This design was run with a modified .lib file in place of the original IHP SG13G2 PDK's. Gate delays, capacitances and power were changed (see the excerpt below), so these are not the results of the original IHP SG13G2. The PDK's .lef, .gds and wire RC files are unchanged.

### config.mk
export PLATFORM = ihp-sg13g2
export DESIGN_NAME = cc_line_fill_deserializer
export DESIGN_NICKNAME = d
export VERILOG_FILES = /design/src/rtl/cc_line_fill_deserializer.sv
export SDC_FILE = /design/constraint.sdc
export NUM_CORES = 1
export LEC_CHECK = 0
export ABC_AREA = 1
export BUFFER_PORTS_ARGS = -buffer_cell sg13g2_buf_4
export CAP_MARGIN = 20
export CORE_UTILIZATION = 40
export DETAILED_ROUTE_END_ITERATION = 6
export LIB_FILES = /design/modified/sg13g2_stdcell_typ_1p20V_25C.lib
export PLACE_DENSITY = 0.71
export SYNTH_ARGS = -nofsm -noshare
export SYNTH_HDL_FRONTEND = slang
export SYNTH_SLANG_ARGS = --single-unit
### constraint.sdc
create_clock -name clk -period 2.3 [get_ports clk]
set_input_delay 0.23 -clock clk [delete_from_list [all_inputs] [get_ports clk]]
set_output_delay 0.23 -clock clk [all_outputs]
set_load 0.03 [all_outputs]
### src/rtl/cc_line_fill_deserializer.sv
// Cache fill path: gathers an 8-beat wrap-order AXI R burst into one aligned 512b line
// and hands it, with its tag/index, to the array write port.
module cc_line_fill_deserializer #(
  parameter int unsigned TAG_WIDTH   = 17,
  parameter int unsigned INDEX_WIDTH = 9
) (
  input  logic                   clk,
  input  logic                   rst_n,
  input  logic                   fill_req_valid_i,
  output logic                   fill_req_ready_o,
  input  logic [2:0]             fill_req_word_i,
  input  logic [TAG_WIDTH-1:0]   fill_req_tag_i,
  input  logic [INDEX_WIDTH-1:0] fill_req_index_i,
  input  logic [63:0]            mem_rdata_i,
  input  logic                   mem_rlast_i,
  input  logic                   mem_rvalid_i,
  output logic                   mem_rready_o,
  output logic                   line_valid_o,
  input  logic                   line_ready_i,
  output logic [511:0]           line_data_o,
  output logic [TAG_WIDTH-1:0]   line_tag_o,
  output logic [INDEX_WIDTH-1:0] line_index_o,
  output logic                   fill_err_o
);

  typedef enum logic [1:0] {StIdle, StCollect, StWrite} state_e;

  state_e                 state_q, state_d;
  logic [2:0]             cnt_q;
  logic [2:0]             start_q;
  logic [TAG_WIDTH-1:0]   tag_q;
  logic [INDEX_WIDTH-1:0] index_q;
  logic [7:0][63:0]       line_q;
  logic                   err_q;

  logic       req_fire;
  logic       beat_fire;
  logic       line_fire;
  logic [2:0] slot;
  logic       last_beat;

  assign req_fire  = fill_req_valid_i & (state_q == StIdle);
  assign beat_fire = mem_rvalid_i & (state_q == StCollect);
  assign line_fire = line_ready_i & (state_q == StWrite);
  assign last_beat = (cnt_q == 3'd7);
  // 3-bit add gives the wrap-burst slot for free
  assign slot      = start_q + cnt_q;

  // State register
  always_ff @(posedge clk or negedge rst_n) begin
    if (!rst_n) begin
      state_q <= StIdle;
    end else begin
      state_q <= state_d;
    end
  end

  // Next-state logic
  always_comb begin
    state_d = state_q;
    unique case (state_q)
      StIdle:    if (fill_req_valid_i) state_d = StCollect;
      StCollect: if (mem_rvalid_i && last_beat) state_d = StWrite;
      StWrite:   if (line_ready_i) state_d = StIdle;
      default:   state_d = StIdle;
    endcase
  end

  // Request latch, beat counter, line buffer and sticky error
  always_ff @(posedge clk or negedge rst_n) begin
    if (!rst_n) begin
      cnt_q   <= 3'd0;
      start_q <= 3'd0;
      tag_q   <= '0;
      index_q <= '0;
      line_q  <= '0;
      err_q   <= 1'b0;
    end else begin
      if (req_fire) begin
        cnt_q   <= 3'd0;
        start_q <= fill_req_word_i;
        tag_q   <= fill_req_tag_i;
        index_q <= fill_req_index_i;
      end
      if (beat_fire) begin
        line_q[slot] <= mem_rdata_i;
        cnt_q        <= cnt_q + 3'd1;
        // rlast must mark exactly the 8th beat
        if (mem_rlast_i != last_beat) begin
          err_q <= 1'b1;
        end
      end
    end
  end

  // Outputs; ready is held low while reset is asserted
  always_comb begin
    fill_req_ready_o = rst_n && (state_q == StIdle);
    mem_rready_o     = (state_q == StCollect);
    line_valid_o     = (state_q == StWrite);
    line_data_o      = line_q;
    line_tag_o       = tag_q;
    line_index_o     = index_q;
    fill_err_o       = err_q;
  end

  logic unused_line_fire;
  assign unused_line_fire = line_fire;

endmodule

### ihp-sg13g2_excerpts/config.mk
# Some lines of ihp-sg13g2/config.mk
# The design's config.mk overrides what is set with ?=.
export DONT_USE_CELLS += \
sg13g2_lgcp_1 \
sg13g2_sighold \
sg13g2_slgcp_1 \
sg13g2_dfrbp_2
export IO_PLACER_V ?= Metal2
export IO_PLACER_H ?= Metal3
export MIN_ROUTING_LAYER    ?= Metal2
export MAX_ROUTING_LAYER    ?= Metal5
### ihp-sg13g2_excerpts/tech.lef
# Some lines of ihp-sg13g2/lef/sg13g2_tech.lef
LAYER Metal1
  TYPE ROUTING ;
  DIRECTION HORIZONTAL ;
  PITCH 0.42 ;
  WIDTH 0.16 ;
END Metal1
LAYER Metal2
  TYPE ROUTING ;
  DIRECTION VERTICAL ;
  PITCH 0.48 ;
  WIDTH 0.20 ;
END Metal2
LAYER Metal3
  TYPE ROUTING ;
  DIRECTION HORIZONTAL ;
  PITCH 0.42 ;
  WIDTH 0.20 ;
END Metal3
LAYER Metal4
  TYPE ROUTING ;
  DIRECTION VERTICAL ;
  PITCH 0.48 ;
  WIDTH 0.20 ;
END Metal4
LAYER Metal5
  TYPE ROUTING ;
  DIRECTION HORIZONTAL ;
  PITCH 0.42 ;
  WIDTH 0.20 ;
END Metal5
# Some lines of ihp-sg13g2/lef/sg13g2_stdcell.lef
SITE CoreSite
  CLASS CORE ;
  SIZE 0.48 BY 3.78 ;
END CoreSite
### ihp-sg13g2_excerpts/setRC.tcl
# Some lines of ihp-sg13g2/setRC.tcl
# Resistance in kohm and capacitance in pF, per um of wire. Final timing uses extracted values instead.
set_layer_rc -layer Metal2 -resistance 2.53519E-03 -capacitance 1.69121E-04
set_layer_rc -layer Metal3 -resistance 1.54329E-03 -capacitance 1.82832E-04
set_layer_rc -layer Metal4 -resistance 6.31424E-04 -capacitance 1.66454E-04
set_layer_rc -layer Metal5 -resistance 6.84051E-04 -capacitance 8.57431E-05
set_wire_rc -signal -resistance 2.07259E-03 -capacitance 1.73072E-04
set_wire_rc -clock -resistance 2.48603E-03 -capacitance 1.44812E-04
### ihp-sg13g2_excerpts/modified/cells.lib
/* Modified .lib (not the original IHP SG13G2 values) */
/* Excerpt of the modified library that the flow read. Cells: for some kinds of gate, the type with
   the most instances after synthesis. It also covers part of the worst setup path after synthesis.
   Delay tables are given for some arcs of that path, cut to the rows and columns near its slews and
   loads. Where several tables fit an arc's edges, the slowest sets its delay; tables that set no
   delay on this path are left out. Further tables are examples, with their first few index points
   only. Everything else is left out. */
/* /design/modified/sg13g2_stdcell_typ_1p20V_25C.lib (modified) */
library (sg13g2_stdcell_typ_1p20V_25C) {
  delay_model : table_lookup;
  capacitive_load_unit (1,pf);
  leakage_power_unit : "1pW";
  time_unit : "1ns";
  voltage_unit : "1V";
  nom_voltage : 1.2;
  power_lut_template (POWER_7x7ds1) {
    variable_1 : input_transition_time;
    variable_2 : total_output_net_capacitance;
  }
  lu_table_template (TIMING_DELAY_7x7ds1) {
    variable_1 : input_net_transition;
    variable_2 : total_output_net_capacitance;
  }
  power_lut_template (passive_POWER_7x1ds1) {
    variable_1 : input_transition_time;
  }
  cell (sg13g2_a21oi_1) {
    area : 9.072;
    cell_leakage_power : 66.3967;
    pin (Y) {
      direction : "output";
      function : "!((A1*A2)+B1)";
      timing () {
        related_pin : "A1";
        timing_sense : negative_unate;
        timing_type : combinational;
        cell_rise (TIMING_DELAY_7x7ds1) {
          index_1 ("0.0186, 0.0966, 0.174");
          index_2 ("0.001, 0.0234, 0.039");
          values ( \
            "0.0797473, 0.303795, 0.456851", \
            "0.123501, 0.358975, 0.512752", \
            "0.147452, 0.405368, 0.561102" \
          );
        }
      }
    }
    pin (A1) {
      direction : "input";
      capacitance : 0.00210974;
      rise_capacitance : 0.00209014;
      fall_capacitance : 0.00212934;
    }
    pin (A2) {
      direction : "input";
      capacitance : 0.00213464;
      rise_capacitance : 0.00216707;
      fall_capacitance : 0.00210221;
    }
    pin (B1) {
      direction : "input";
      capacitance : 0.0020148;
      rise_capacitance : 0.00206416;
      fall_capacitance : 0.00196545;
    }
  }
  cell (sg13g2_and2_1) {
    area : 9.072;
    cell_leakage_power : 74.3094;
    pin (X) {
      direction : "output";
      function : "(A*B)";
      timing () {
        related_pin : "A";
        timing_sense : positive_unate;
        timing_type : combinational;
        cell_rise (TIMING_DELAY_7x7ds1) {
          index_1 ("0.0186, 0.0966, 0.174");
          index_2 ("0.001, 0.0234, 0.039");
          values ( \
            "0.0895016, 0.182361, 0.24136", \
            "0.132958, 0.227131, 0.286027", \
            "0.161475, 0.256763, 0.315965" \
          );
        }
      }
    }
    pin (A) {
      direction : "input";
      capacitance : 0.00256799;
      rise_capacitance : 0.00256981;
      fall_capacitance : 0.00256615;
    }
    pin (B) {
      direction : "input";
      capacitance : 0.00256148;
      rise_capacitance : 0.00261539;
      fall_capacitance : 0.00250757;
    }
  }
  cell (sg13g2_buf_1) {
    area : 7.2576;
    cell_leakage_power : 101.492;
    pin (X) {
      direction : "output";
      function : "A";
      internal_power () {
        related_pin : "A";
        rise_power (POWER_7x7ds1) {
          index_1 ("0.0186, 0.0966, 0.174");
          index_2 ("0.001, 0.0234, 0.039");
          values ( \
            "0.00605729, 0.00649189, 0.00648072", \
            "0.00576963, 0.00612586, 0.00620726", \
            "0.0058099, 0.00607122, 0.00608036" \
          );
        }
      }
    }
    pin (A) {
      direction : "input";
      capacitance : 0.00201442;
      rise_capacitance : 0.00204053;
      fall_capacitance : 0.0019883;
    }
  }
  cell (sg13g2_buf_16) {
    area : 45.36;
    pin (X) {
      direction : "output";
      function : "A";
      timing () {
        related_pin : "A";
        timing_sense : positive_unate;
        timing_type : combinational;
        cell_fall (TIMING_DELAY_7x7ds1) {
          index_1 ("0.0186, 0.0966");
          index_2 ("0.001, 0.3744, 0.624");
          values ( \
            "0.110465, 0.22673, 0.289296", \
            "0.175275, 0.293804, 0.356216" \
          );
        }
      }
    }
    pin (A) {
      direction : "input";
      capacitance : 0.0151744;
      rise_capacitance : 0.0154289;
      fall_capacitance : 0.01492;
    }
  }
  cell (sg13g2_dfrbpq_1) {
    area : 48.9888;
    cell_leakage_power : 214.417;
    pin (Q) {
      direction : "output";
      function : "IQ";
      timing () {
        related_pin : "CLK";
        timing_sense : non_unate;
        timing_type : rising_edge;
        cell_rise (TIMING_DELAY_7x7ds1) {
          index_1 ("0.0186, 0.0966");
          index_2 ("0.001, 0.0234, 0.039");
          values ( \
            "0.229779, 0.325687, 0.389362", \
            "0.285008, 0.381762, 0.445607" \
          );
        }
      }
    }
    pin (CLK) {
      direction : "input";
      capacitance : 0.00210496;
      rise_capacitance : 0.00225671;
      fall_capacitance : 0.00192791;
      internal_power () {
        rise_power (passive_POWER_7x1ds1) {
          index_1 ("0.0186, 0.0966, 0.174");
          values ( \
            "0.0108259, 0.0104473, 0.0104732" \
          );
        }
      }
    }
    pin (D) {
      direction : "input";
      capacitance : 0.00107891;
      rise_capacitance : 0.00107124;
      fall_capacitance : 0.00108659;
    }
    pin (RESET_B) {
      direction : "input";
      capacitance : 0.00386586;
      rise_capacitance : 0.00387341;
      fall_capacitance : 0.00385957;
    }
    ff (IQ,IQN) {
      clear : "RESET_B'";
      clocked_on : "CLK";
      next_state : "D";
    }
  }
  cell (sg13g2_inv_1) {
    area : 5.4432;
    cell_leakage_power : 39.692;
    pin (Y) {
      direction : "output";
      function : "!(A)";
      timing () {
        related_pin : "A";
        timing_sense : negative_unate;
        timing_type : combinational;
        cell_rise (TIMING_DELAY_7x7ds1) {
          index_1 ("0.0186, 0.0966");
          index_2 ("0.001, 0.0234");
          values ( \
            "0.0353713, 0.146023", \
            "0.0685134, 0.219092" \
          );
        }
      }
    }
    pin (A) {
      direction : "input";
      capacitance : 0.00263805;
      rise_capacitance : 0.00268566;
      fall_capacitance : 0.00259045;
    }
  }
  cell (sg13g2_mux2_1) {
    area : 18.144;
    cell_leakage_power : 113.316;
    pin (X) {
      direction : "output";
      function : "(!S*A0)+(S*A1)";
      timing () {
        related_pin : "A0";
        timing_sense : positive_unate;
        timing_type : combinational;
        cell_rise (TIMING_DELAY_7x7ds1) {
          index_1 ("0.0186, 0.0966");
          index_2 ("0.001, 0.0234, 0.039");
          values ( \
            "0.101869, 0.192928, 0.250164", \
            "0.147661, 0.239148, 0.296509" \
          );
        }
      }
    }
    pin (A0) {
      direction : "input";
      capacitance : 0.00239127;
      rise_capacitance : 0.00242779;
      fall_capacitance : 0.00235475;
    }
    pin (A1) {
      direction : "input";
      capacitance : 0.00248076;
      rise_capacitance : 0.00251713;
      fall_capacitance : 0.0024444;
    }
    pin (S) {
      direction : "input";
      capacitance : 0.00434327;
      rise_capacitance : 0.00438307;
      fall_capacitance : 0.00430347;
    }
  }
  cell (sg13g2_nand2_1) {
    area : 7.2576;
    cell_leakage_power : 35.7481;
    pin (Y) {
      direction : "output";
      function : "!(A*B)";
      timing () {
        related_pin : "A";
        timing_sense : negative_unate;
        timing_type : combinational;
        cell_rise (TIMING_DELAY_7x7ds1) {
          index_1 ("0.0186, 0.0966, 0.174");
          index_2 ("0.001, 0.0234, 0.039");
          values ( \
            "0.0411196, 0.157217, 0.235474", \
            "0.0791071, 0.234419, 0.315467", \
            "0.0980645, 0.295587, 0.386316" \
          );
        }
      }
    }
    pin (A) {
      direction : "input";
      capacitance : 0.00219331;
      rise_capacitance : 0.00222501;
      fall_capacitance : 0.00216161;
    }
    pin (B) {
      direction : "input";
      capacitance : 0.00226337;
      rise_capacitance : 0.00235298;
      fall_capacitance : 0.00217375;
    }
  }
  cell (sg13g2_nor2_1) {
    area : 7.2576;
    cell_leakage_power : 74.6312;
    pin (Y) {
      direction : "output";
      function : "!(A+B)";
      internal_power () {
        related_pin : "B";
        rise_power (POWER_7x7ds1) {
          index_1 ("0.0186, 0.0966");
          index_2 ("0.001, 0.0234");
          values ( \
            "0.00180351, 0.00214083", \
            "0.00173615, 0.00193633" \
          );
        }
      }
    }
    pin (A) {
      direction : "input";
      capacitance : 0.00288865;
      rise_capacitance : 0.00286157;
      fall_capacitance : 0.00291572;
    }
    pin (B) {
      direction : "input";
      capacitance : 0.00277311;
      rise_capacitance : 0.00284313;
      fall_capacitance : 0.00270307;
    }
  }
  cell (sg13g2_nor3_2) {
    area : 16.3296;
    pin (Y) {
      direction : "output";
      function : "!(A+B+C)";
      timing () {
        related_pin : "C";
        timing_sense : negative_unate;
        timing_type : combinational;
        cell_rise (TIMING_DELAY_7x7ds1) {
          index_1 ("0.0186, 0.0966, 0.174");
          index_2 ("0.001, 0.0468");
          values ( \
            "0.0689839, 0.377754", \
            "0.103596, 0.42143", \
            "0.124849, 0.467038" \
          );
        }
      }
    }
    pin (A) {
      direction : "input";
      capacitance : 0.00547171;
      rise_capacitance : 0.00540921;
      fall_capacitance : 0.0055342;
    }
    pin (B) {
      direction : "input";
      capacitance : 0.00546421;
      rise_capacitance : 0.00546264;
      fall_capacitance : 0.00546577;
    }
    pin (C) {
      direction : "input";
      capacitance : 0.00529326;
      rise_capacitance : 0.00545599;
      fall_capacitance : 0.00513051;
    }
  }
  cell (sg13g2_o21ai_1) {
    area : 9.072;
    cell_leakage_power : 55.7216;
    pin (Y) {
      direction : "output";
      function : "!((A1+A2)*B1)";
      timing () {
        related_pin : "B1";
        timing_sense : negative_unate;
        timing_type : combinational;
        when : "(!A1 * A2)";
        cell_fall (TIMING_DELAY_7x7ds1) {
          index_1 ("0.3294, 0.6408, 1.263");
          index_2 ("0.001, 0.0234");
          values ( \
            "0.100187, 0.328425", \
            "0.124047, 0.426767", \
            "0.152703, 0.562006" \
          );
        }
      }
    }
    pin (A1) {
      direction : "input";
      capacitance : 0.00313554;
      rise_capacitance : 0.00322169;
      fall_capacitance : 0.0030494;
    }
    pin (A2) {
      direction : "input";
      capacitance : 0.00310676;
      rise_capacitance : 0.00328061;
      fall_capacitance : 0.0029329;
    }
    pin (B1) {
      direction : "input";
      capacitance : 0.00298496;
      rise_capacitance : 0.00306865;
      fall_capacitance : 0.00290127;
    }
  }
  cell (sg13g2_xnor2_1) {
    area : 14.5152;
    cell_leakage_power : 124.651;
    pin (Y) {
      direction : "output";
      function : "!(A^B)";
      timing () {
        related_pin : "B";
        timing_sense : non_unate;
        timing_type : combinational;
        cell_rise (TIMING_DELAY_7x7ds1) {
          index_1 ("0.174, 0.3294");
          index_2 ("0.0234, 0.039, 0.0648");
          values ( \
            "0.420835, 0.574189, 0.8241", \
            "0.521637, 0.689146, 0.946092" \
          );
        }
      }
    }
    pin (A) {
      direction : "input";
      capacitance : 0.00550935;
      rise_capacitance : 0.00554188;
      fall_capacitance : 0.00547683;
    }
    pin (B) {
      direction : "input";
      capacitance : 0.00498654;
      rise_capacitance : 0.00500742;
      fall_capacitance : 0.00496567;
    }
  }
  cell (sg13g2_xor2_1) {
    area : 14.5152;
    pin (X) {
      direction : "output";
      function : "(A^B)";
      timing () {
        related_pin : "A";
        timing_sense : positive_unate;
        timing_type : combinational;
        when : "!B";
        cell_rise (TIMING_DELAY_7x7ds1) {
          index_1 ("0.0186, 0.0966");
          index_2 ("0.001, 0.0234, 0.039");
          values ( \
            "0.120683, 0.345475, 0.497433", \
            "0.182619, 0.406273, 0.558607" \
          );
        }
      }
    }
    pin (A) {
      direction : "input";
      capacitance : 0.00563036;
      rise_capacitance : 0.00569738;
      fall_capacitance : 0.00556334;
    }
    pin (B) {
      direction : "input";
      capacitance : 0.0050329;
      rise_capacitance : 0.00511243;
      fall_capacitance : 0.00495336;
    }
  }
}
Results with the modified .lib:
; The excerpt's cells in the synthesized netlist
[synth_cells_by_type]
columns = cell_type, n, area_um2
row1 = nor2_1, 1032, 7489.8
row2 = dfrbpq_1, 547, 26796.9
row3 = nor3_2, 368, 6009.3
row4 = buf_1, 89, 645.9
row5 = mux2_1, 29, 526.2
row6 = buf_16, 19, 861.8
row7 = nand2_1, 11, 79.8
row8 = o21ai_1, 10, 90.7
row9 = inv_1, 9, 49.0
row10 = xnor2_1, 3, 43.5
row11 = xor2_1, 2, 29.0
row12 = a21oi_1, 1, 9.1
row13 = and2_1, 1, 9.1
row14 = types not in the excerpt (10), 302, 3937.2
row15 = total, 2423, 46577.5

; Worst setup path after synthesis, arc by arc
; OpenSTA, ideal clock, no wires.
[synth_path_start]
kind = flip-flop to flip-flop
launch_clk_at_ns = 0.0000
[synth_arcs]
columns = cell_type, arc, edges, in_slew_ns, load_pF, arc_delay_ns, out_arrival_ns
row1 = dfrbpq_1, CLK -> Q, rise -> rise, 0.0000, 0.0078, 0.2454, 0.2454
row2 = buf_8, A -> X, rise -> rise, 0.0633, 0.0157, 0.1458, 0.3913
row3 = xor2_1, A -> X, rise -> rise, 0.0412, 0.0101, 0.2300, 0.6213
row4 = xnor2_1, B -> Y, rise -> rise, 0.1882, 0.0279, 0.4744, 1.0958
row5 = o21ai_1, B1 -> Y, rise -> fall, 0.4509, 0.0032, 0.1342, 1.2300
row6 = buf_4, A -> X, fall -> fall, 0.1195, 0.0393, 0.2352, 1.4652
row7 = buf_16, A -> X, fall -> fall, 0.0824, 0.1044, 0.1962, 1.6614
row8 = buf_16, A -> X, fall -> fall, 0.0648, 0.0513, 0.1647, 1.8261
row9 = nor3_2, C -> Y, fall -> rise, 0.0472, 0.0029, 0.0944, 1.9205
row10 = nor2_1, A -> Y, rise -> fall, 0.1080, 0.0011, 0.0804, 2.0009
[synth_path_end]
arrival_time_ns = 2.0009
required_ns = 2.1122
path_slack_ns = 0.1114

Results with the modified .lib:
==> impl_table.tex <==
\begin{tabular}{lr}
\hline
Metric & Value \\
\hline
\multicolumn{2}{l}{\textbf{Run status}} \\
\quad Failing checks & fanout limit, setup timing \\
\quad Outcome & finished with violations \\
\multicolumn{2}{l}{\textbf{STA}} \\
\quad Setup violations, final & 511 \\
\quad Fmax & 360.6 MHz \\
\quad Tightest Pin Transition & a little over 0.4 ns \\
\quad Total negative slack for setup checks & -114.23 ns \\
\quad Crit path setup slack, layout & -0.4730 ns \\
\quad Max Slew Vio Count & 0 \\
\quad Minimum clock period & 2.773 ns \\
\quad Post-route fraction of the period consumed by the critical path & 120.6\% \\
\quad Final-report hold violation count & 0 \\
\quad Largest clock skew in the final design & 0.03601 ns \\
\quad Number of max-fanout violations in the final report & 1 \\
\quad Worst rel slew slack & 83.78\% \\
\quad Setup repair after global routing missed its margin & yes \\
\multicolumn{2}{l}{\textbf{Routing}} \\
\quad Via density per instance & 6.109 \\
\quad Overall routed net length & 138.6 mm \\
\quad First-pass detailed-route iteration total & 5 \\
\quad Initial detailed-routing violation count & 1313 \\
\quad Residual DRC & 0 \\
\quad Metal3 WL post-DR & 61.00 mm \\
\quad Number of nets still failing antenna checks after routing & 0 \\
\quad Routed len/inst & 39.04 µm \\
\quad Metal2 wire length & between 70 and 80 mm \\
\quad Vias & approximately 22000 \\
\quad Metal4 wire length & 5.106 mm \\
\multicolumn{2}{l}{\textbf{CTS}} \\
\quad TritonCTS buffer count & 86 \\
\quad Clock tree from TritonCTS & built \\
\quad H-tree lvl count & 4 \\
\quad Root buffer cell & buf\_16 \\
\quad Maximum clock insertion buffer count & 3 \\
\quad Clock transition at path regs & 0.04 ns \\
\quad Number of sinks driven by the clock tree & 547 \\
\quad Clock latency on the worst-skew pair & 0.65 ns \\
\multicolumn{2}{l}{\textbf{Critical path}} \\
\quad Kind of capture point of the worst setup path & flop \\
\quad Signal arrival time at the worst endpoint & 3.25 ns \\
\quad Longest individual stage delay on the worst path & 0.35 ns \\
\quad R2r worst-path depth & 13 \\
\quad Setup CP Type & flop to flop \\
\quad Critical path's slowest cell & nor3\_2 \\
\quad Kind of cell adding the most delay to the critical path & buffers and inverters \\
\quad Register-to-register setup slack & -0.47 ns \\
\quad Crit path required time & 2.77 ns \\
\quad Buffers plus inverters on the worst setup path & 6 \\
\quad Cell chain of the critical path & buf\_1 > nor2\_1 > o21ai\_1 > inv\_2 > nor2b\_2 > nor2\_2 > nor3\_2 > buf\_8 > buf\_16 > buf\_16 > buf\_16 > nor2\_2 > nor2\_2 \\
\quad Peak fanout along the critical path & 8 \\
\quad Launch point of the worst reg-to-reg path & cnt\_q[1] \\
\quad End of the worst register-to-register path & line\_data\_o[305] \\
\quad Worst Setup Start Kind & flop \\
\multicolumn{2}{l}{\textbf{Placed design}} \\
\quad Final weighted congestion of routability-driven global placement & 0.6279 \\
\quad Post-Place Cells & 3286 \\
\quad Detailed-placement wirelength estimate & a little over 100 mm \\
\quad Number of input and output port buffers inserted & 640 \\
\multicolumn{2}{l}{\textbf{Hold path}} \\
\quad Worst hold path stage count & 3 \\
\quad Class of the most critical hold timing path & input port to flop \\
\quad Worst hold path startpoint & mem\_rdata\_i[5] \\
\quad Hold-critical path endpoint & line\_data\_o[261] \\
\multicolumn{2}{l}{\textbf{Floorplan}} \\
\quad Count of pins on the block boundary & 641 \\
\quad Floorplan row count & 89 \\
\quad Die Span X & 376.2 µm \\
\quad Tap Cells & 0 \\
\quad Core area & 114700 µm² \\
\quad DIE AREA & 141600 µm² \\
\quad Effective utilization at floorplan & 40.63\% \\
\quad Die outline height & 376.2 µm \\
\multicolumn{2}{l}{\textbf{Synthesis}} \\
\quad Complex-gate fraction of the synthesized area & 0.2142\% \\
\quad Sequential cell area fraction in the yosys report & 57.53\% \\
\quad Area of the mapped netlist & 46580 µm² \\
\quad Avg Inst Size Synth & 19.22 µm² \\
\quad Main combinational cell family by area after synthesis & simple AND/OR/NAND/NOR gates \\
\quad Post-synthesis simple-gate area fraction & 32.36\% \\
\quad Mux contribution to synthesized area & 1.130\% \\
\quad Netlist cell types & 23 \\
\quad Area share of xor/xnor cells in the synthesized design & 0.1558\% \\
\quad Register bit total from synthesis & roughly 550 \\
\quad Warnings from Yosys & 1 \\
\quad Synthesized instance count & 2423 \\
\quad Synthesized netlist net count & 2522 \\
\multicolumn{2}{l}{\textbf{Layout}} \\
\quad Signed area change from the synthesized netlist to the final layout & 51.77\% \\
\quad Number of diodes & 0 \\
\quad Filler-free cell count of the finished design & about 3500 \\
\quad Number of nets in the final layout & 3638 \\
\quad Fraction of final layout cells with drive strength greater than 1 & between 50\% and 60\% \\
\multicolumn{2}{l}{\textbf{GRT}} \\
\quad Remaining Overflow, GRT & 0 \\
\quad Initial antenna violation count & 0 \\
\quad Global-route wire length before repair & about 190 mm \\
\quad Number of global-route vias before repair & 22290 \\
\quad GRT Resource Usage Total & 12.15\% \\
\quad Largest net degree at the start of global routing & 17 \\
\multicolumn{2}{l}{\textbf{Power}} \\
\quad Power per cell area & slightly below 900 nW/µm² \\
\quad Static Leak & 2008 nW \\
\quad VDD IR-drop max & 12.50 mV \\
\quad Final Power & around 0.063 W \\
\multicolumn{2}{l}{\textbf{Flow run}} \\
\quad Reported max-cap violation count & 0 \\
\hline
\end{tabular}
-- synth_stat cells (all sizes together) --
master,count,area share [%]
xnor2,3,0.093
dfrbpq,547,58
inv,10,0.12
nor2b,2,0.055
nand2b,2,0.039
nor2,1035,16
buf,247,8.5
nand2,13,0.22
o21ai,10,0.19
and2,1,0.019
xor2,2,0.062
nand3,1,0.019
nor3,520,16
mux2,29,1.1
a21oi,1,0.019
-- sequential cells by signal, summed over array words and instances (netlist names) --
name,flops
start_q,3
fill_err_o,1
line_index_o,9
line_data_o,512
line_tag_o,17
cnt_q,3
state_q,2
-- cells in the final DEF, fill, tap and decap left out --
master         count
nor3_2           425
dfrbpq_2           4
xor2_1             2
and2_1             1
dlygate4sd3_1     78
nor3_1            95
nor2_2           318
nand2_2            2
inv_2              3
a21oi_1            1
nand2b_2           1
nor2b_2            2
nor2_1           717
nand2_1           11
inv_4              1
xnor2_1            3
mux2_1            29
nand2b_1           1
nand3_1            1
buf_2             54
o21ai_1           10
buf_8            130
buf_1            227
dfrbpq_1         543
buf_16           233
buf_4            650
inv_1              7
-- worst max-delay path by stage --
stage                       startpoint               end  slack [ns]  cells past startpoint
final                         cnt_q[1]  line_data_o[305]       -0.47                     13
after global routing          cnt_q[1]  line_data_o[121]       -0.62                     12
after CTS                   start_q[1]  line_data_o[302]       -0.14                      9
after detailed placement  mem_rvalid_i  line_data_o[155]       -0.91                     13
after global placement        cnt_q[1]  line_data_o[222]       -0.33                      8
after floorplan               cnt_q[1]  line_data_o[164]        0.11                      9
-- tightest hold or removal path, delay by kind of cell --
kind / cells / cell delay [ns]
buffers and inverters: 1 / 0.18
and+or+nand+nor: 2 / 0.24
-- cell families after synthesis --
group,count (synthesis)
AO/OA/AOI/OAI,11
XOR/XNOR,5
buffers and inverters,257
flip-flops,547
multiplexers,29
AND/OR/NAND/NOR,1574
-- per-layer routing --
metal	vias up	track usage [%]	share of wire, %
Metal1	10490	-	-
Metal2	10580	29.51	52
Metal3	612	19.51	44
Metal4	4	0.5448	3.7
Metal5	-	0	0.032
-- layout make-up --
cell class / count / area, µm²
inverter: 10 / 59.88
sequential: 547 / 26800
multi-input combinational: 1619 / 17330
timing repair buffer: 1275 / 22080
clock buffer: 97 / 4400
fill: 5126 / 43960
clock inverter: 1 / 10.89
-- stage by stage --
stage | hold WS (ns) | worst slack (ns) | area [µm²] | utilization, %
4_1_cts | 0.0001241 | -0.1373 | 68380 | 59.64
6_report | 0.07796 | -0.4730 | 70690 | 61.66
3_5_place_dp | 0.4488 | -0.9083 | 58670 | 51.17
2_1_floorplan | 0.3453 | 0.1114 | 46580 | -
3_3_place_gp | 0.4465 | -0.3319 | 58580 | 51.09
5_1_grt | 0.001719 | -0.6235 | 70690 | 61.66
-- where the power goes --
| part | total (W) | internal (W) | switching (W) |
|---|---|---|---|
| logic | 0.0322 | 0.0166 | 0.0156 |
| clock network | 0.00912 | 0.00645 | 0.00267 |
| registers | 0.0217 | 0.0190 | 0.00265 |
| total | 0.0630 | 0.0421 | 0.0209 |
-- timing repair --
action / in CTS / in global routing
endpoints found under the hold margin: 112 / 72
pin swaps: 95 / 88
gates resized for setup: 476 / 235
setup endpoints to repair: 507 / 513
setup buffers: 60 / 42
hold buffers: 67 / 11
No activity file was read; power rests on OpenSTA's default activity.
